Note: the PDK is modified. The flow below ran on ASAP7 with modified .lib files, in which the cells' delays, pin capacitances and power were randomly rescaled. The results are therefore not those of the original ASAP7. The other PDK files (.lef, .gds, wire RC) are unchanged.

## config.mk

```make
export PLATFORM = asap7
export DESIGN_NAME = alu_op_issuer
export DESIGN_NICKNAME = d
export VERILOG_FILES = /design/src/rtl/alu_op_issuer.sv
export SDC_FILE = /design/constraint.sdc
export NUM_CORES = 1
export LEC_CHECK = 0
export ABC_CLOCK_PERIOD_IN_PS = 240
export BC_NLDM_LIB_FILES = /design/modified/asap7sc7p5t_AO_RVT_FF_nldm_211120.lib /design/modified/asap7sc7p5t_INVBUF_RVT_FF_nldm_220122.lib /design/modified/asap7sc7p5t_OA_RVT_FF_nldm_211120.lib /design/modified/asap7sc7p5t_SIMPLE_RVT_FF_nldm_211120.lib /design/modified/asap7sc7p5t_SEQ_RVT_FF_nldm_220123.lib
export CAP_MARGIN = 20
export CORE_MARGIN = 1.5
export CORE_UTILIZATION = 63
export CORNER = BC
export DETAILED_ROUTE_END_ITERATION = 16
export DONT_BUFFER_PORTS = 1
export PLACE_DENSITY = 0.81
export SLEW_MARGIN = 20
export SYNTH_ARGS = -nofsm -noshare
export SYNTH_HDL_FRONTEND = slang
export SYNTH_SLANG_ARGS = --single-unit
export TNS_END_PERCENT = 1
```

## constraint.sdc

```tcl
# times in ps, capacitances in fF
create_clock -name CLK -period 240 [get_ports CLK]
set_clock_uncertainty 15 [all_clocks]
set_input_delay 36 -clock CLK [delete_from_list [all_inputs] [get_ports CLK]]
set_output_delay 36 -clock CLK [all_outputs]
set_load 1 [all_outputs]
```

## src/rtl/alu_op_issuer.sv

```systemverilog
// ---------------------------------------------------------------------------
// alu_op_issuer
//
// Purpose:
//   Buffers upstream ALU commands in a small FIFO and issues them to a
//   downstream ALU one at a time. Each issued command holds CE and the
//   operand/command fields for one ISSUE cycle, then a WAIT period whose
//   length depends on the operation. Multiplies (MODE=1, CMD 9 or 10) wait
//   two cycles, and everything else waits one. The issuer never looks at
//   operand validity. A command with INP_VALID=2'b00 is issued like any other.
//
// Configuration macro:
//   ALU_ISSUE_BYPASS_EN - when defined, a command accepted while the block
//                         is idle with an empty FIFO goes straight to the
//                         output registers and enters ISSUE on the same
//                         edge. The FIFO is skipped. When undefined, every
//                         command passes through the FIFO.
//
// Parameters:
//   WIDTH      operand width in bits
//   CMD_WIDTH  command width in bits
//   DEPTH      number of FIFO entries (power of 2, >= 2)
//
// Ports:
//   CLK           in   rising-edge clock
//   RST           in   asynchronous active-low reset
//   IN_VALID      in   upstream command valid
//   IN_READY      out  FIFO has room (COUNT < DEPTH)
//   IN_OPA/OPB    in   upstream operands
//   IN_CMD        in   upstream ALU command
//   IN_MODE       in   upstream arithmetic/logic mode
//   IN_CIN        in   upstream carry-in
//   IN_INP_VALID  in   upstream operand-valid flags
//   OPA/OPB       out  operands to the ALU
//   CMD/MODE/CIN  out  controls to the ALU
//   INP_VALID     out  operand-valid flags (non-zero only during ISSUE)
//   CE            out  ALU clock enable (high in ISSUE and WAIT)
//   BUSY          out  FSM not idle or FIFO non-empty
//   COUNT         out  FIFO occupancy
// ---------------------------------------------------------------------------
module alu_op_issuer #(
    parameter int WIDTH     = 8,
    parameter int CMD_WIDTH = 4,
    parameter int DEPTH     = 4
) (
    input  logic                     CLK,
    input  logic                     RST,
    input  logic                     IN_VALID,
    output logic                     IN_READY,
    input  logic [WIDTH-1:0]         IN_OPA,
    input  logic [WIDTH-1:0]         IN_OPB,
    input  logic [CMD_WIDTH-1:0]     IN_CMD,
    input  logic                     IN_MODE,
    input  logic                     IN_CIN,
    input  logic [1:0]               IN_INP_VALID,
    output logic [WIDTH-1:0]         OPA,
    output logic [WIDTH-1:0]         OPB,
    output logic [CMD_WIDTH-1:0]     CMD,
    output logic                     MODE,
    output logic                     CIN,
    output logic [1:0]               INP_VALID,
    output logic                     CE,
    output logic                     BUSY,
    output logic [$clog2(DEPTH):0]   COUNT
);

    localparam int PTR_W = $clog2(DEPTH);
    localparam int CNT_W = PTR_W + 1;

    // Elaboration-time guard. The pointers rely on natural binary wrap.
    if (DEPTH < 2 || (DEPTH & (DEPTH - 1)) != 0) begin : g_bad_depth
        $error("alu_op_issuer: DEPTH must be a power of 2 and at least 2");
    end

    // One queued command, with every upstream field kept together.
    typedef struct packed {
        logic [WIDTH-1:0]     opa;
        logic [WIDTH-1:0]     opb;
        logic [CMD_WIDTH-1:0] cmd;
        logic                 mode;
        logic                 cin;
        logic [1:0]           inp_valid;
    } entry_t;

    typedef enum logic [1:0] {
        S_IDLE  = 2'd0,
        S_ISSUE = 2'd1,
        S_WAIT  = 2'd2
    } state_t;

    // -----------------------------------------------------------------------
    // Declarations
    // -----------------------------------------------------------------------
    entry_t             mem [DEPTH];
    logic [PTR_W-1:0]   wr_ptr;
    logic [PTR_W-1:0]   rd_ptr;
    logic [CNT_W-1:0]   count;

    state_t             state;
    state_t             state_next;
    logic [1:0]         wait_cnt;     // remaining WAIT cycles minus one
    logic [1:0]         wait_next;

    entry_t             out_q;        // entry currently presented to the ALU
    entry_t             in_entry;

    logic               accept;
    logic               push;
    logic               pop;
`ifdef ALU_ISSUE_BYPASS_EN
    logic               load_in;      // bypass: upstream straight to outputs
`endif

    assign in_entry = '{
        opa:       IN_OPA,
        opb:       IN_OPB,
        cmd:       IN_CMD,
        mode:      IN_MODE,
        cin:       IN_CIN,
        inp_valid: IN_INP_VALID
    };

    // Ready depends only on occupancy. A pop on the same edge does not
    // open a slot early, so a full FIFO never accepts.
    assign IN_READY = (count < CNT_W'(DEPTH));
    assign accept   = IN_VALID && IN_READY;

    // Multiplies need one extra cycle of ALU time.
    function automatic logic is_mul(input entry_t e);
        return e.mode && (e.cmd == CMD_WIDTH'(9) || e.cmd == CMD_WIDTH'(10));
    endfunction

    // -----------------------------------------------------------------------
    // FSM: next state, FIFO control and wait counter
    // -----------------------------------------------------------------------
    always_comb begin
        // NOTE: every signal written here gets a default first, so no path
        // leaves it unassigned and no latch can be inferred.
        state_next = state;
        wait_next  = wait_cnt;
        push       = accept;
        pop        = 1'b0;
`ifdef ALU_ISSUE_BYPASS_EN
        load_in    = 1'b0;
`endif

        unique case (state)
            S_IDLE: begin
                if (count != '0) begin
                    pop        = 1'b1;
                    state_next = S_ISSUE;
                end
`ifdef ALU_ISSUE_BYPASS_EN
                else if (accept) begin
                    // The empty FIFO is skipped. The command goes directly to the outputs.
                    push       = 1'b0;
                    load_in    = 1'b1;
                    state_next = S_ISSUE;
                end
`endif
            end

            S_ISSUE: begin
                state_next = S_WAIT;
                wait_next  = is_mul(out_q) ? 2'd1 : 2'd0;
            end

            S_WAIT: begin
                if (wait_cnt != 2'd0) begin
                    wait_next = wait_cnt - 2'd1;
                end else if (count != '0) begin
                    pop        = 1'b1;
                    state_next = S_ISSUE;
                end else begin
                    state_next = S_IDLE;
                end
            end

            default: begin
                state_next = S_IDLE;
            end
        endcase
    end

    // -----------------------------------------------------------------------
    // State register
    // -----------------------------------------------------------------------
    // NOTE: sequential state uses non-blocking assignments so every register
    // samples pre-edge values, independent of process evaluation order.
    always_ff @(posedge CLK or negedge RST) begin
        if (!RST) begin
            state    <= S_IDLE;
            wait_cnt <= 2'd0;
        end else begin
            state    <= state_next;
            wait_cnt <= wait_next;
        end
    end

    // -----------------------------------------------------------------------
    // FIFO pointers, occupancy and output register
    // -----------------------------------------------------------------------
    always_ff @(posedge CLK or negedge RST) begin
        if (!RST) begin
            wr_ptr <= '0;
            rd_ptr <= '0;
            count  <= '0;
            out_q  <= '0;
        end else begin
            if (push) wr_ptr <= wr_ptr + 1'b1;
            if (pop)  rd_ptr <= rd_ptr + 1'b1;

            // Push and pop on the same edge cancel out.
            case ({push, pop})
                2'b10:   count <= count + 1'b1;
                2'b01:   count <= count - 1'b1;
                default: count <= count;
            endcase

            if (pop) begin
                out_q <= mem[rd_ptr];
            end
`ifdef ALU_ISSUE_BYPASS_EN
            else if (load_in) begin
                out_q <= in_entry;
            end
`endif
        end
    end

    // NOTE: the storage array has no reset. Entries are never read before
    // they are written, because count and the pointers are reset.
    always_ff @(posedge CLK) begin
        if (push) begin
            mem[wr_ptr] <= in_entry;
        end
    end

    // -----------------------------------------------------------------------
    // Outputs
    // -----------------------------------------------------------------------
    assign OPA       = out_q.opa;
    assign OPB       = out_q.opb;
    assign CMD       = out_q.cmd;
    assign MODE      = out_q.mode;
    assign CIN       = out_q.cin;
    assign INP_VALID = (state == S_ISSUE) ? out_q.inp_valid : 2'b00;
    assign CE        = (state != S_IDLE);
    assign BUSY      = (state != S_IDLE) || (count != '0);
    assign COUNT     = count;

    // -----------------------------------------------------------------------
    // Structural invariants
    // -----------------------------------------------------------------------
    a_count_bound: assert property (@(posedge CLK) disable iff (!RST)
        count <= CNT_W'(DEPTH));
    a_no_pop_empty: assert property (@(posedge CLK) disable iff (!RST)
        !(pop && count == '0));
    a_no_push_full: assert property (@(posedge CLK) disable iff (!RST)
        !(push && count == CNT_W'(DEPTH)));

endmodule
```

## asap7_excerpts/config.mk

```make
# Some lines of asap7/config.mk
# The design's config.mk overrides what is set with ?=.
export DONT_USE_CELLS          = *x1p*_ASAP7* *xp*_ASAP7*
export DONT_USE_CELLS          += SDF* ICG*
export MIN_ROUTING_LAYER       ?= M2
export MIN_CLK_ROUTING_LAYER   ?= M4
export MAX_ROUTING_LAYER       ?= M7
```

## asap7_excerpts/tech.lef

```lef
# Some lines of asap7/lef/asap7_tech_1x_201209.lef
LAYER M1
  TYPE ROUTING ;
  DIRECTION VERTICAL ;
  PITCH 0.036 ;
  WIDTH 0.018 ;
END M1
LAYER M2
  TYPE ROUTING ;
  DIRECTION HORIZONTAL ;
  WIDTH 0.018 ;
  PITCH 0.045 0.036 ;
END M2
LAYER M3
  TYPE ROUTING ;
  DIRECTION VERTICAL ;
  PITCH 0.036 ;
  WIDTH 0.018 ;
END M3
LAYER M4
  TYPE ROUTING ;
  DIRECTION HORIZONTAL ;
  PITCH 0.048 ;
  WIDTH 0.024 ;
END M4
LAYER M5
  TYPE ROUTING ;
  DIRECTION VERTICAL ;
  PITCH 0.048 ;
  WIDTH 0.024 ;
END M5
LAYER M6
  TYPE ROUTING ;
  DIRECTION HORIZONTAL ;
  PITCH 0.064 ;
  WIDTH 0.032 ;
END M6
LAYER M7
  TYPE ROUTING ;
  DIRECTION VERTICAL ;
  PITCH 0.064 ;
  WIDTH 0.032 ;
  TYPE ROUTING ;
  DIRECTION VERTICAL ;
END M7
# Some lines of asap7/lef/asap7sc7p5t_28_R_1x_220121a.lef
SITE asap7sc7p5t
  CLASS CORE ;
  SIZE 0.054 BY 0.270 ;
END asap7sc7p5t
```

## asap7_excerpts/setRC.tcl

```tcl
# Some lines of asap7/setRC.tcl
# Resistance in kohm and capacitance in fF, per um of wire. Final timing uses extracted values instead.
set_layer_rc -layer M2 -resistance 4.62311E-02 -capacitance 1.84542E-01
set_layer_rc -layer M3 -resistance 3.63251E-02 -capacitance 1.53955E-01
set_layer_rc -layer M4 -resistance 2.03083E-02 -capacitance 1.89434E-01
set_layer_rc -layer M5 -resistance 1.93005E-02 -capacitance 1.71593E-01
set_layer_rc -layer M6 -resistance 1.18619E-02 -capacitance 1.76146E-01
set_layer_rc -layer M7 -resistance 1.25311E-02 -capacitance 1.47030E-01
set_wire_rc -signal -resistance 3.23151E-02 -capacitance 1.73323E-01
set_wire_rc -clock -resistance 5.13971E-02 -capacitance 1.44549E-01
```

## asap7_excerpts/modified/cells.lib

```liberty
/* modified .lib: these are not the original PDK's values */
/* An excerpt, not the whole library; the values are the modified ones that the flow read. Cells:
   for some kinds of gate, the type with the most instances after synthesis (run 1). It also covers
   part of the worst setup path after layout (run 1). Some of that path's arcs have their delay
   table, with only the index points near the path's slews and loads. Of an arc's conditions, only
   those that set its delay on the path are kept. The other tables are samples, cut to their first
   index points. All files have the units and conditions of the first. Everything else is left out.
   */
/* /design/modified/asap7sc7p5t_AO_RVT_FF_nldm_211120.lib (modified) */
library (asap7sc7p5t_AO_RVT_FF_nldm_211120) {
  delay_model : table_lookup;
  capacitive_load_unit (1,ff);
  leakage_power_unit : "1pW";
  time_unit : "1ps";
  voltage_unit : "1V";
  input_threshold_pct_fall : 50;
  input_threshold_pct_rise : 50;
  nom_voltage : 0.77;
  output_threshold_pct_fall : 50;
  output_threshold_pct_rise : 50;
  slew_lower_threshold_pct_fall : 10;
  slew_lower_threshold_pct_rise : 10;
  slew_upper_threshold_pct_fall : 90;
  slew_upper_threshold_pct_rise : 90;
  lu_table_template (delay_template_7x7_x1) {
    variable_1 : input_net_transition;
    variable_2 : total_output_net_capacitance;
  }
  power_lut_template (power_template_7x7_x1) {
    variable_1 : input_transition_time;
    variable_2 : total_output_net_capacitance;
  }
  cell (AO21x1_ASAP7_75t_R) {
    area : 0.08748;
    leakage_power () {
      value : 43.468;
    }
    pin (Y) {
      direction : output;
      function : "(A1 * A2) + (B)";
      timing () {
        related_pin : "B";
        timing_sense : positive_unate;
        timing_type : combinational;
        when : "(!A1 * A2)";
        cell_fall (delay_template_7x7_x1) {
          index_1 ("10, 20");
          index_2 ("0.72, 1.44");
          values ( \
            "22.38, 25.4167", \
            "25.2831, 28.35" \
          );
        }
      }
      internal_power () {
        related_pin : "B";
        when : "(!A1 * !A2)";
        rise_power (power_template_7x7_x1) {
          index_1 ("5, 10");
          index_2 ("0.72, 1.44");
          values ( \
            "0.0847028, 0.0886876", \
            "0.0806358, 0.0839147" \
          );
        }
      }
    }
    pin (A1) {
      direction : input;
      capacitance : 0.589008;
    }
    pin (A2) {
      direction : input;
      capacitance : 0.602464;
    }
    pin (B) {
      direction : input;
      capacitance : 0.60274;
    }
  }
}
/* /design/modified/asap7sc7p5t_INVBUF_RVT_FF_nldm_220122.lib (modified) */
library (asap7sc7p5t_INVBUF_RVT_FF_nldm_211120) {
  lu_table_template (delay_template_7x7_x1) {
    variable_1 : input_net_transition;
    variable_2 : total_output_net_capacitance;
  }
  cell (BUFx2_ASAP7_75t_R) {
    area : 0.0729;
    leakage_power () {
      value : 74.8016;
    }
    pin (Y) {
      direction : output;
      function : "A";
      timing () {
        related_pin : "A";
        timing_sense : positive_unate;
        timing_type : combinational;
        cell_fall (delay_template_7x7_x1) {
          index_1 ("10, 20");
          index_2 ("1.44, 2.88");
          values ( \
            "16.9873, 19.487", \
            "20.5192, 23.0287" \
          );
        }
      }
    }
    pin (A) {
      direction : input;
      capacitance : 0.507797;
    }
  }
  cell (INVx1_ASAP7_75t_R) {
    area : 0.04374;
    leakage_power () {
      value : 28.7023;
    }
    pin (Y) {
      direction : output;
      function : "!A";
      timing () {
        related_pin : "A";
        timing_sense : negative_unate;
        timing_type : combinational;
        cell_rise (delay_template_7x7_x1) {
          index_1 ("5, 10");
          index_2 ("0.72, 1.44, 2.88");
          values ( \
            "10.2961, 14.2111, 21.8772", \
            "13.2261, 17.5448, 25.1764" \
          );
        }
      }
    }
    pin (A) {
      direction : input;
      capacitance : 0.526461;
    }
  }
}
/* /design/modified/asap7sc7p5t_OA_RVT_FF_nldm_211120.lib (modified) */
library (asap7sc7p5t_OA_RVT_FF_nldm_211120) {
  lu_table_template (delay_template_7x7_x1) {
    variable_1 : input_net_transition;
    variable_2 : total_output_net_capacitance;
  }
  cell (OA211x2_ASAP7_75t_R) {
    area : 0.11664;
    leakage_power () {
      value : 85.6986;
    }
    pin (Y) {
      direction : output;
      function : "(A1 * B * C) + (A2 * B * C)";
      timing () {
        related_pin : "A1";
        timing_sense : positive_unate;
        timing_type : combinational;
        cell_rise (delay_template_7x7_x1) {
          index_1 ("5, 10, 20");
          index_2 ("1.44, 2.88, 5.76");
          values ( \
            "22.4564, 25.8025, 31.3288", \
            "24.1033, 27.3383, 32.8912", \
            "27.274, 30.5876, 36.1196" \
          );
        }
      }
    }
    pin (A1) {
      direction : input;
      capacitance : 0.579048;
    }
    pin (A2) {
      direction : input;
      capacitance : 0.610348;
    }
    pin (B) {
      direction : input;
      capacitance : 0.467608;
    }
    pin (C) {
      direction : input;
      capacitance : 0.478569;
    }
  }
}
/* /design/modified/asap7sc7p5t_SIMPLE_RVT_FF_nldm_211120.lib (modified) */
library (asap7sc7p5t_SIMPLE_RVT_FF_nldm_250407) {
  lu_table_template (delay_template_7x7) {
    variable_1 : input_net_transition;
    variable_2 : total_output_net_capacitance;
  }
  power_lut_template (power_template_7x7) {
    variable_1 : input_transition_time;
    variable_2 : total_output_net_capacitance;
  }
  cell (AND2x2_ASAP7_75t_R) {
    area : 0.08748;
    cell_leakage_power : 49.3503;
    leakage_power () {
      value : 49.3503;
    }
    pin (Y) {
      direction : output;
      function : "(A * B)";
    }
    pin (A) {
      direction : input;
      capacitance : 0.593803;
    }
    pin (B) {
      direction : input;
      capacitance : 0.605862;
    }
  }
  cell (AND4x2_ASAP7_75t_R) {
    area : 0.11664;
    pin (Y) {
      direction : output;
      function : "(A * B * C * D)";
      timing () {
        related_pin : "B";
        timing_sense : positive_unate;
        timing_type : combinational;
        cell_rise (delay_template_7x7) {
          index_1 ("20, 40");
          index_2 ("1.44, 2.88");
          values ( \
            "42.0607, 46.9599", \
            "47.6847, 52.676" \
          );
        }
      }
    }
    pin (A) {
      direction : input;
      capacitance : 0.68969;
    }
    pin (B) {
      direction : input;
      capacitance : 0.644324;
    }
    pin (C) {
      direction : input;
      capacitance : 0.641935;
    }
    pin (D) {
      direction : input;
      capacitance : 0.660553;
    }
  }
  cell (NAND2x1_ASAP7_75t_R) {
    area : 0.08748;
    cell_leakage_power : 69.3717;
    leakage_power () {
      value : 69.3717;
    }
    pin (Y) {
      direction : output;
      function : "(!A) + (!B)";
      timing () {
        related_pin : "A";
        timing_sense : negative_unate;
        timing_type : combinational;
        cell_rise (delay_template_7x7) {
          index_1 ("5, 10");
          index_2 ("0.72, 1.44");
          values ( \
            "9.92632, 12.4892", \
            "12.0243, 14.6025" \
          );
        }
      }
    }
    pin (A) {
      direction : input;
      capacitance : 0.809235;
    }
    pin (B) {
      direction : input;
      capacitance : 0.810412;
    }
  }
  cell (NOR2x1_ASAP7_75t_R) {
    area : 0.08748;
    cell_leakage_power : 27.065;
    leakage_power () {
      value : 27.065;
    }
    pin (Y) {
      direction : output;
      function : "(!A * !B)";
      timing () {
        related_pin : "B";
        timing_sense : negative_unate;
        timing_type : combinational;
        cell_fall (delay_template_7x7) {
          index_1 ("20, 40, 80");
          index_2 ("0.72, 1.44");
          values ( \
            "10.7486, 13.9403", \
            "13.5618, 17.7106", \
            "17.2834, 22.7419" \
          );
        }
      }
      internal_power () {
        related_pin : "B";
        rise_power (power_template_7x7) {
          index_1 ("5, 10");
          index_2 ("0.72, 1.44, 2.88");
          values ( \
            "0.425427, 0.435259, 0.443166", \
            "0.414496, 0.42265, 0.433394" \
          );
        }
      }
    }
    pin (A) {
      direction : input;
      capacitance : 0.980496;
    }
    pin (B) {
      direction : input;
      capacitance : 0.993771;
    }
  }
  cell (OR3x1_ASAP7_75t_R) {
    area : 0.08748;
    cell_leakage_power : 66.9822;
    leakage_power () {
      value : 66.9822;
    }
    pin (Y) {
      direction : output;
      function : "(A) + (B) + (C)";
      timing () {
        related_pin : "A";
        timing_sense : positive_unate;
        timing_type : combinational;
        cell_rise (delay_template_7x7) {
          index_1 ("5, 10");
          index_2 ("0.72, 1.44, 2.88");
          values ( \
            "11.0839, 13.3934, 17.722", \
            "12.6453, 14.9577, 19.2947" \
          );
        }
      }
    }
    pin (A) {
      direction : input;
      capacitance : 0.562178;
    }
    pin (B) {
      direction : input;
      capacitance : 0.527341;
    }
    pin (C) {
      direction : input;
      capacitance : 0.55579;
    }
  }
  cell (TIEHIx1_ASAP7_75t_R) {
    area : 0.04374;
    cell_leakage_power : 0.406478;
    leakage_power () {
      value : 0.406478;
    }
    pin (H) {
      direction : output;
      function : "1";
    }
  }
  cell (XNOR2x2_ASAP7_75t_R) {
    area : 0.16038;
    cell_leakage_power : 71.0079;
    leakage_power () {
      value : 71.0079;
    }
    pin (Y) {
      direction : output;
      function : "(A * B) + (!A * !B)";
      timing () {
        related_pin : "A";
        timing_sense : non_unate;
        timing_type : combinational;
        cell_rise (delay_template_7x7) {
          index_1 ("5, 10, 20");
          index_2 ("1.44, 2.88, 5.76");
          values ( \
            "41.0559, 45.5453, 53.6055", \
            "43.3436, 47.8437, 55.8958", \
            "47.3475, 51.8419, 59.9148" \
          );
        }
      }
    }
    pin (A) {
      direction : input;
      capacitance : 0.779213;
    }
    pin (B) {
      direction : input;
      capacitance : 0.730325;
    }
  }
}
/* /design/modified/asap7sc7p5t_SEQ_RVT_FF_nldm_220123.lib (modified) */
library (asap7sc7p5t_SEQ_RVT_FF_nldm_220123) {
  lu_table_template (delay_template_7x7) {
    variable_1 : input_net_transition;
    variable_2 : total_output_net_capacitance;
  }
  power_lut_template (passive_power_template_7x1) {
    variable_1 : input_transition_time;
  }
  cell (DFFASRHQNx1_ASAP7_75t_R) {
    area : 0.37908;
    pin (QN) {
      direction : output;
      function : "IQN";
      timing () {
        related_pin : "CLK";
        timing_sense : non_unate;
        timing_type : rising_edge;
        cell_rise (delay_template_7x7) {
          index_1 ("10, 20, 40");
          index_2 ("1.44, 2.88, 5.76");
          values ( \
            "47.0411, 53.5734, 64.4105", \
            "50.0743, 56.606, 67.4465", \
            "54.4722, 61.0057, 71.8454" \
          );
        }
      }
    }
    pin (CLK) {
      direction : input;
      capacitance : 0.488057;
    }
    pin (D) {
      direction : input;
      capacitance : 0.604726;
    }
    pin (RESETN) {
      direction : input;
      capacitance : 0.778822;
    }
    pin (SETN) {
      direction : input;
      capacitance : 1.12953;
    }
    ff (IQN,IQNN) {
      clear : "!SETN";
      clocked_on : "CLK";
      next_state : "!D";
      preset : "!RESETN";
    }
  }
  cell (DFFHQNx1_ASAP7_75t_R) {
    area : 0.2916;
    leakage_power () {
      value : 93.4328;
    }
    pin (QN) {
      direction : output;
      function : "IQN";
    }
    pin (CLK) {
      direction : input;
      capacitance : 0.50635;
      internal_power () {
        when : "(!D * !QN)";
        fall_power (passive_power_template_7x1) {
          index_1 ("5, 10, 20");
          values ( \
            "0.744537, 0.738527, 0.733178" \
          );
        }
      }
    }
    pin (D) {
      direction : input;
      capacitance : 0.602709;
    }
    ff (IQN,IQNN) {
      clocked_on : "CLK";
      next_state : "!D";
    }
  }
}
```

(results with the modified .lib)
### Word level (Yosys, flattened, before mapping)

Memory sizes are Yosys's and may differ from the RTL's. A register that Yosys moved wholly into a read port is not among the register bits.
Cells that the tools add are included.

* add/sub/neg operators: 5
* eq/ne operators: 9
* order comparisons: 1
* multiplexer cells: 14
* reduce and logical (&&, ||, !) cells: 13

Operator list (count)
* equality test 4 bit (second input constant): 2
* two-way mux 2 bit: 4
* nonzero test 2 bit: 4
* two-way mux 1 bit: 6
* inequality test 2 bit (second input constant): 3
* one-hot mux 2 bit (3 select lines): 1
* one-hot mux 3 bit (2 select lines): 1
* adder 2 x 1 -> 2 bit (second input constant): 2
* equality test 2 x 1 -> 1 bit (second input constant): 2
* equality test 2 bit (second input constant): 2
* one-hot mux 2 bit (2 select lines): 1
* AND reduction 2 bit: 2
* adder 3 x 1 -> 3 bit (second input constant): 1
* < comparator 3 bit (second input constant): 1
* nonzero test 3 bit: 1
* subtractor 3 x 1 -> 3 bit (second input constant): 1
* logical AND 1 bit: 2
* zero test 2 bit: 1
* logical OR 1 bit: 2
* one-hot mux 1 bit (2 select lines): 1
* subtractor 2 x 1 -> 2 bit (second input constant): 1
* zero test 1 bit: 1

* register bits after elaboration: 11
* memories: 1
* bits of input ports: 27
* RAM bits: 96
* output and inout bits: 30

Memory list
* mem: words 4, bits a word 24, rd ports 1, clocked after Yosys merged registers in 1, write ports 1, RTL line 94 `entry_t mem [DEPTH];`

### Logic depth before layout (Yosys ltp)

Gate-level depths: netlist (run 1).

* depth after elaboration: 6
* gate-level depth with buffers: 7

### Worst setup path after synthesis (run 1)

OpenSTA, ideal clock, no wires.

* path type: register to register
* start: register wr_ptr[0]
* end: memory mem[3][20] (netlist bit)
* arrival: 195.7 ps
* setup time: 17.2 ps
* period minus slack after synthesis: 227.9 ps
* buffers on the path: 1
* slack: 12.1 ps
* stages on the path, launching flop included: 6
* cell sequence: DFFASRHQNx1 > INVx2 > AND4x2 > BUFx6f > AND2x2 > AO21x2

RTL lines
* from (decl): RTL line 95 `logic [PTR_W-1:0] wr_ptr;`
* from (signal assigned): RTL line 210 `if (push) wr_ptr <= wr_ptr + 1'b1;`
* to (decl): RTL line 94

Straight into the memory's write port.

### Worst setup path after layout (run 1)

* start: register count[2] (netlist: COUNT[2])
* end: memory mem[2][20] (netlist bit)

* longest elaborated chain between the ends: 4

RTL lines
* from (decl): RTL line 97 `logic [CNT_W-1:0] count;`
* from (signal assigned): RTL line 215 `2'b10: count <= count + 1'b1;`
* from (signal assigned): RTL line 216 `2'b01: count <= count - 1'b1;`
* from (signal assigned): RTL line 217 `default: count <= count;`
* < comparator 3 bit: RTL line 125 `assign IN_READY = (count < CNT_W'(DEPTH));`
* logical AND 1 bit: RTL line 126 `assign accept = IN_VALID && IN_READY;`
* two-way mux 1 bit: RTL line 234 `if (push) begin`
* two-way mux 1 bit (not written as such): RTL line 235 `mem[wr_ptr] <= in_entry;`

No other way between the ends.

### Use of the excerpt's cells after synthesis (run 1)

Instances and area
* AO21x1: count 97, area of all instances 8.486 sq um
* DFFHQNx1: count 96, area of all instances 27.994 sq um
* INVx1: count 79, area of all instances 3.455 sq um
* NOR2x1: count 76, area of all instances 6.648 sq um
* NAND2x1: count 51, area of all instances 4.461 sq um
* OA211x2: count 49, area of all instances 5.715 sq um
* BUFx2: count 48, area of all instances 3.499 sq um
* DFFASRHQNx1: count 35, area of all instances 13.268 sq um
* AND2x2: count 26, area of all instances 2.274 sq um
* OR3x1: count 25, area of all instances 2.187 sq um
* XNOR2x2: count 4, area of all instances 0.642 sq um
* AND4x2: count 1, area of all instances 0.117 sq um
* TIEHIx1: count 1, area of all instances 0.044 sq um
* types not in the excerpt (19): count 64, area of all instances 7.509 sq um
* total: count 652, area of all instances 86.299 sq um

### Slew, load and delay along the final worst setup path (run 1)

Loads are pin plus wire capacitance. Wire resistance can move a delay away from a plain table lookup.

* path type: register to register
* clock arrival at the launching flip-flop: 65.6 ps

Arcs
* DFFASRHQNx1: arc CLK->QN, edges rise->rise, input wire delay 0.0 ps, slew at the input 12.2 ps, fanout 3, load 3.47 fF, arc delay 56.4 ps, arrival at the output 122.0 ps
* BUFx3: arc A->Y, edges rise->rise, input wire delay 0.1 ps, slew at the input 35.1 ps, fanout 7, load 6.93 fF, arc delay 27.0 ps, arrival at the output 149.1 ps
* AND4x2: arc B->Y, edges rise->rise, input wire delay 1.0 ps, slew at the input 20.6 ps, fanout 2, load 2.38 fF, arc delay 45.3 ps, arrival at the output 195.4 ps
* BUFx10: arc A->Y, edges rise->rise, input wire delay 0.4 ps, slew at the input 22.7 ps, fanout 31, load 29.49 fF, arc delay 26.1 ps, arrival at the output 221.8 ps
* NOR2x1: arc B->Y, edges rise->fall, input wire delay 12.4 ps, slew at the input 48.1 ps, fanout 1, load 0.76 fF, arc delay 14.6 ps, arrival at the output 248.8 ps
* AO21x1: arc B->Y, edges fall->fall, input wire delay 0.1 ps, slew at the input 16.7 ps, fanout 1, load 0.58 fF, arc delay 23.7 ps, arrival at the output 272.6 ps
* BUFx2: arc A->Y, edges fall->fall, input wire delay 0.0 ps, slew at the input 10.2 ps, fanout 1, load 0.71 fF, arc delay 15.8 ps, arrival at the output 288.4 ps

* arrival: 288.5 ps
* required time: 285.9 ps
* slack: -2.6 ps

(results with the modified .lib)
==> results of run 1 <==
routing by layer:
| layer | vias to the layer above | GRT usage, % |
|---|---|---|
| M1 | 2269 | - |
| M2 | 3154 | 22.4 |
| M3 | 410 | 17.5 |
| M4 | 51 | 2.67 |
| M5 | 0 | 3.02 |
| M6 | 0 | 0 |
| M7 | - | 0 |
kinds of logic after synthesis:
| logic type | after synthesis | share of synthesized area [%] |
|---|---|---|
| other cells | 1 | 0.0507 |
| flops | 131 | 47.8 |
| simple gates | 191 | 20.1 |
| compound gates | 178 | 20.4 |
| xor+xnor | 7 | 1.35 |
| buf+inv | 144 | 10.2 |
power breakdown:
part           internal, uW  switching (uW)
Clock                   270             320
Combinational           745             924
Sequential             1630             232
Total                  2640            1480
sequential cells by signal (all words and copies together), names as in the netlist:
| register | count |
|---|---|
| out_q | 2 |
| COUNT | 3 |
| state | 2 |
| wait_cnt | 2 |
| CMD | 4 |
| mem | 96 |
| OPB | 8 |
| rd_ptr | 2 |
| OPA | 8 |
| wr_ptr | 2 |
| CIN | 1 |
| MODE | 1 |
repair_timing:
action / CTS / global route
hold endpoints to repair: 134 / 2
hold buffers: 82 / 2
resized for setup: 5 / 1
pin swaps: 1 / 1
setup buffers: 2 / 1
endpoints found under the setup margin: 3 / 7
final cells by class:
class	instances	area, um^2	share of cell area (%)
repair buffers	115	9.48	9.53
inverters	83	3.75	3.77
well taps	84	2.45	2.46
clock inverters	12	0.948	0.953
clock buffers	20	3.73	3.75
tie cells	35	1.53	1.54
flip-flops and latches	131	41.3	41.5
multi-input cells	376	36.3	36.5
how the worst max path moves through the flow:
stage | startpoint | end | slack [ps] | depth (start not counted)
detailed placement | COUNT[2] | COUNT[1] | 8 | 5
CTS | state[0] | BUSY | -3 | 5
global placement | COUNT[2] | COUNT[1] | 12 | 5
global route | state[0] | BUSY | -12 | 5
floorplan | wr_ptr[0] | mem[3][20] | 12 | 5
finish | COUNT[2] | mem[2][20] | -3 | 6
synth_stat cells, drive strengths merged:
library cell | count | area, um^2
AND2 | 27 | 2.42
AND3 | 3 | 0.262
AND4 | 4 | 0.423
AND5 | 1 | 0.117
AO21 | 99 | 8.69
AO221 | 1 | 0.146
AOI21 | 1 | 0.117
AOI211 | 1 | 0.175
BUF | 61 | 5.10
DFFASRHQN | 35 | 13.3
DFFHQN | 96 | 28.0
INV | 83 | 3.72
NAND2 | 52 | 4.61
NAND3 | 2 | 0.583
NOR2 | 76 | 6.65
OA21 | 26 | 2.65
OA211 | 49 | 5.72
OAI22 | 1 | 0.146
OR3 | 25 | 2.19
OR5 | 1 | 0.117
TIEHI | 1 | 0.0437
XNOR2 | 7 | 1.17
metrics by stage:
| stage | setup TNS, ps | instance area (um^2) | setup slack, ps | power [uW] | utilization [%] |
|---|---|---|---|---|---|
| 2_1_floorplan | 0 | 87.8 | 12.1 | 3330 | - |
| 3_3_place_gp | 0 | 88.1 | 11.7 | 3440 | 66.6 |
| 3_5_place_dp | 0 | 88.1 | 8.25 | 3470 | 66.6 |
| 4_1_cts | -4.11 | 99.1 | -2.63 | 4110 | 74.9 |
| 5_1_grt | -36.5 | 99.4 | -11.7 | 4270 | 75.2 |
| 6_report | -3.84 | 99.4 | -2.61 | 4120 | 75.2 |
worst reg2reg max path: cells and delay by family (launching register included):
family / cells / stage delay, ps
DFF: 1 / 56
AOI/OAI and AO/OA: 1 / 24
and+or+nand+nor: 2 / 73
buffers and inverters: 3 / 69
==> out/metrics.cfg, run 1 <==
[power]
p_per_area_nw_per_um2=41400
leakagePower_uw=0.0405
ir_drop_uv=14400

[worst_setup_path]
cp-end-kind=flop
crit_path_start_kind=flop
cp_max_fo=31
worst-path-buf-inv=3
reg2regPathDepth=6
cp.arrival_ps=288
criticalPathCategory=flop to flop
reg2reg_slack_ps=-3
crit_required_ps=286
critPathSlowestCell=DFFASRHQNx1
r2r_start=COUNT[2]
crit_chain=BUFx3 -> AND4x2 -> BUFx10 -> NOR2x1 -> AO21x1 -> BUFx2
critPathMaxStageDelay_ps=56
worst_r2r_endpoint=mem[2][20]
crit_family=buffers and inverters

[timing]
finalCriticalPeriod_ps=243
slew_violations=0
hold_ws_ps=4.55
layout_setup_ws_ps=-2.61
slew_headroom_pct=59.4
setup_viol=2
worstMarginPinSlew_ps=130
hold_violations=0
grt_setup_unrepaired=yes
fin_crit_sh_pct=101
fmaxAchievable_mhz=4120

[routing]
drtIter0Drc=162
wire_per_inst_um=1.86
ant_nets=0
drc=0
via_per_inst=6.87
drtPass1Iterations=4
wl_m3_um=729
routed.top_layer=M5
wl_m4_um=199
wl_um=1590
wl_m2_um=607
via_count=5884

[clock_network]
clock_latency_ps=67
root_buffer=BUFx4
cts_tree=done
cts_inserted_buffers=17
path_clk_slew_ps=12
htreeDepth=4
cts.sink_count=131
clk_path_buf_depth=2

[place]
port_buffers=0
dp_hpwl_um=992
dp.cells=737
gp_congestion=0.538

[floorplanning]
num_rows=42
io_pins=57
fp.dieArea_um2=216
die_x_um=14.7
start_util_pct=65.2
core_area_um2=132
die_h_um=14.7

[min_path]
hold_path_end=mem[2][2]
hold_depth=4
hold_start=IN_CIN
hp-class=primary input to flop

[global_route]
grt_overflow=0
grt_max_degree=54
grt_use_total_pct=9.29
grt_pass1_wl_um=2580
grt_pass1_vias=5306

[layout]
fin_nets=786
fin_cells=856
mostFrequentLayoutCell=AO21x1
final_cell_mix=97 x AO21x1, 96 x DFFHQNx1, 85 x BUFx2
fillers=635
syn_to_final_growth_pct=15.2
drive_above_1_share_pct=34.8
antenna_cells=0

[outcome]
status=finished, violations left
violations=setup timing

[logic_synthesis]
synth.avg_cell_area_um2=0.132
synth.distinct_cells=32
syn_inst=652
syn_area_um2=86.3
yosys_warnings=1
synth_seq_cells=131
ys_seq_area_share_pct=47.8

[run]
drv_cap=0

Note: power is estimated with default switching activity, not from simulation.
==> run 2, diff against run 1 <==
PLACE_DENSITY = 0.9   (was 0.81)
(results with the modified .lib)
==> out/metrics.cfg, run 2 (synthesis results as in run 1) <==
[timing]
slew_headroom_pct=59.7
worstMarginPinSlew_ps=129
setup_viol=5
hold_ws_ps=2.84
finalCriticalPeriod_ps=244
hold_violations=0
fmaxAchievable_mhz=4100
layout_setup_ws_ps=-3.69
grt_setup_unrepaired=yes
slew_violations=0
fin_crit_sh_pct=102

[outcome]
violations=setup timing
status=finished, violations left

[routing]
drtPass1Iterations=4
wire_per_inst_um=2.03
drtIter0Drc=161
drc=0
wl_um=1740
ant_nets=0
via_count=5998
via_per_inst=6.97

[clock_network]
clock_latency_ps=67
cts_inserted_buffers=17
path_clk_slew_ps=12
root_buffer=BUFx4
cts_tree=done
clk_path_buf_depth=2
htreeDepth=4
cts.sink_count=131

[floorplanning]
die_h_um=14.7
num_rows=42
die_x_um=14.7
fp.dieArea_um2=216
core_area_um2=132
start_util_pct=65.2
io_pins=57

[worst_setup_path]
critPathMaxStageDelay_ps=56
crit_path_start_kind=flop
cp-end-kind=flop
criticalPathCategory=flop to flop
worst-path-buf-inv=3
cp_max_fo=22
crit_family=buffers and inverters
crit_chain=BUFx3 -> AND4x2 -> BUFx6f -> NOR2x1 -> AO21x1 -> BUFx2
cp.arrival_ps=290
crit_required_ps=287
critPathSlowestCell=DFFASRHQNx1

[power]
ir_drop_uv=14600
p_per_area_nw_per_um2=41800
leakagePower_uw=0.0407
finalPower_uw=4170

[run]
drv_cap=0

[global_route]
grt.busiest_layer=M2
grt_use_total_pct=10.1
grt_max_degree=98
grt_pass1_wl_um=2770
use_m4_pct=3.24
grt_pass1_vias=5638
grt_overflow=0
gr-usage-m3_pct=21.2
grt_use_m2_pct=21.6

[min_path]
hp-class=primary input to asynchronous set/reset pin

[layout]
drive_above_1_share_pct=35.3
mostFrequentLayoutCell=AO21x1
fin_nets=790
fillers=510
largest_reg_flops=96
syn_to_final_growth_pct=15.7
antenna_cells=0
multi_input_area_um2=36.3
register_area_um2=41.3
final_cell_mix=97 x AO21x1, 96 x DFFHQNx1, 92 x BUFx2
regMostFlops=mem

[place]
gp_congestion=0.512
dp_hpwl_um=1010
port_buffers=0

## run 2: changes by cell type in the layout (fill, tap and decap cells not counted), moves of 3 or more
cell / change
INVx3: +3
BUFx6f: -4
BUFx2: +7
BUFx3: -3
## run 2: worst paths after layout
kind | startpoint | endpoint | slack [ps] | cells past startpoint
setup / recovery | COUNT[2] | mem[0][4] | -4 | 6
hold reg to reg | wait_cnt[1] | wait_cnt[1] | 38 | 1
setup reg to reg | COUNT[2] | mem[0][4] | -4 | 6
min in group CLK | IN_OPB[2] | mem[1][10] | 3 | 4
hold / removal | RST | OPA[6] | 3 | 3
max in group asynchronous | RST | OPB[1] | 175 | 3
## run 2: report_power, final
| group | leakage, uW | internal, uW | switching [uW] |
|---|---|---|---|
| logic | 0.0254 | 767 | 951 |
| registers | 0.0118 | 1630 | 243 |
| clock network | 0.00347 | 259 | 323 |
| total | 0.0407 | 2650 | 1520 |
## run 2: final cells by class
| class | count | area share [%] |
|---|---|---|
| clock inverter | 14 | 1.05 |
| tie | 35 | 1.53 |
| multi-input combinational | 376 | 36.4 |
| sequential | 131 | 41.3 |
| inverter | 83 | 3.78 |
| clock buffer | 18 | 3.49 |
| timing repair buffer | 119 | 9.96 |
| tap | 84 | 2.45 |
## run 2: what timing repair did
item                                    CTS  global route
gates resized for setup                   3             4
gates cloned                              0             0
endpoints found under the hold margin   133             0
endpoints found under the setup margin    3            25
setup buffers                             1             0
hold buffers                             92             0
pin swaps                                 0             2
## run 2: per-stage QoR
| stage | cells | TNS [ps] | utilization, % | setup WS, ps | instance area [um^2] |
|---|---|---|---|---|---|
| 2_1_floorplan | 686 | 0 | - | 12.1 | 87.8 |
| 3_3_place_gp | 735 | 0 | 66.7 | 10.8 | 88.3 |
| 3_5_place_dp | 735 | 0 | 66.7 | 5.70 | 88.3 |
| 4_1_cts | 860 | -0.796 | 75.3 | -0.796 | 99.6 |
| 5_1_grt | 860 | -54.1 | 75.5 | -7.33 | 99.8 |
| 6_report | 860 | -8.48 | 75.5 | -3.69 | 99.8 |
## run 2: worst reg2reg max path, stage delays in order (launching register included)
cell and delay, ps:
DFFASRHQNx1 56, BUFx3 28, AND4x2 51, BUFx6f 25, NOR2x1 24, AO21x1 24, BUFx2 16
## run 2: metal layers
layer | vias to the layer above | wire [um]
M1 | 2277 | -
M2 | 3201 | 554
M3 | 460 | 881
M4 | 60 | 253
M5 | 0 | 54
M6 | 0 | 0
M7 | - | 0
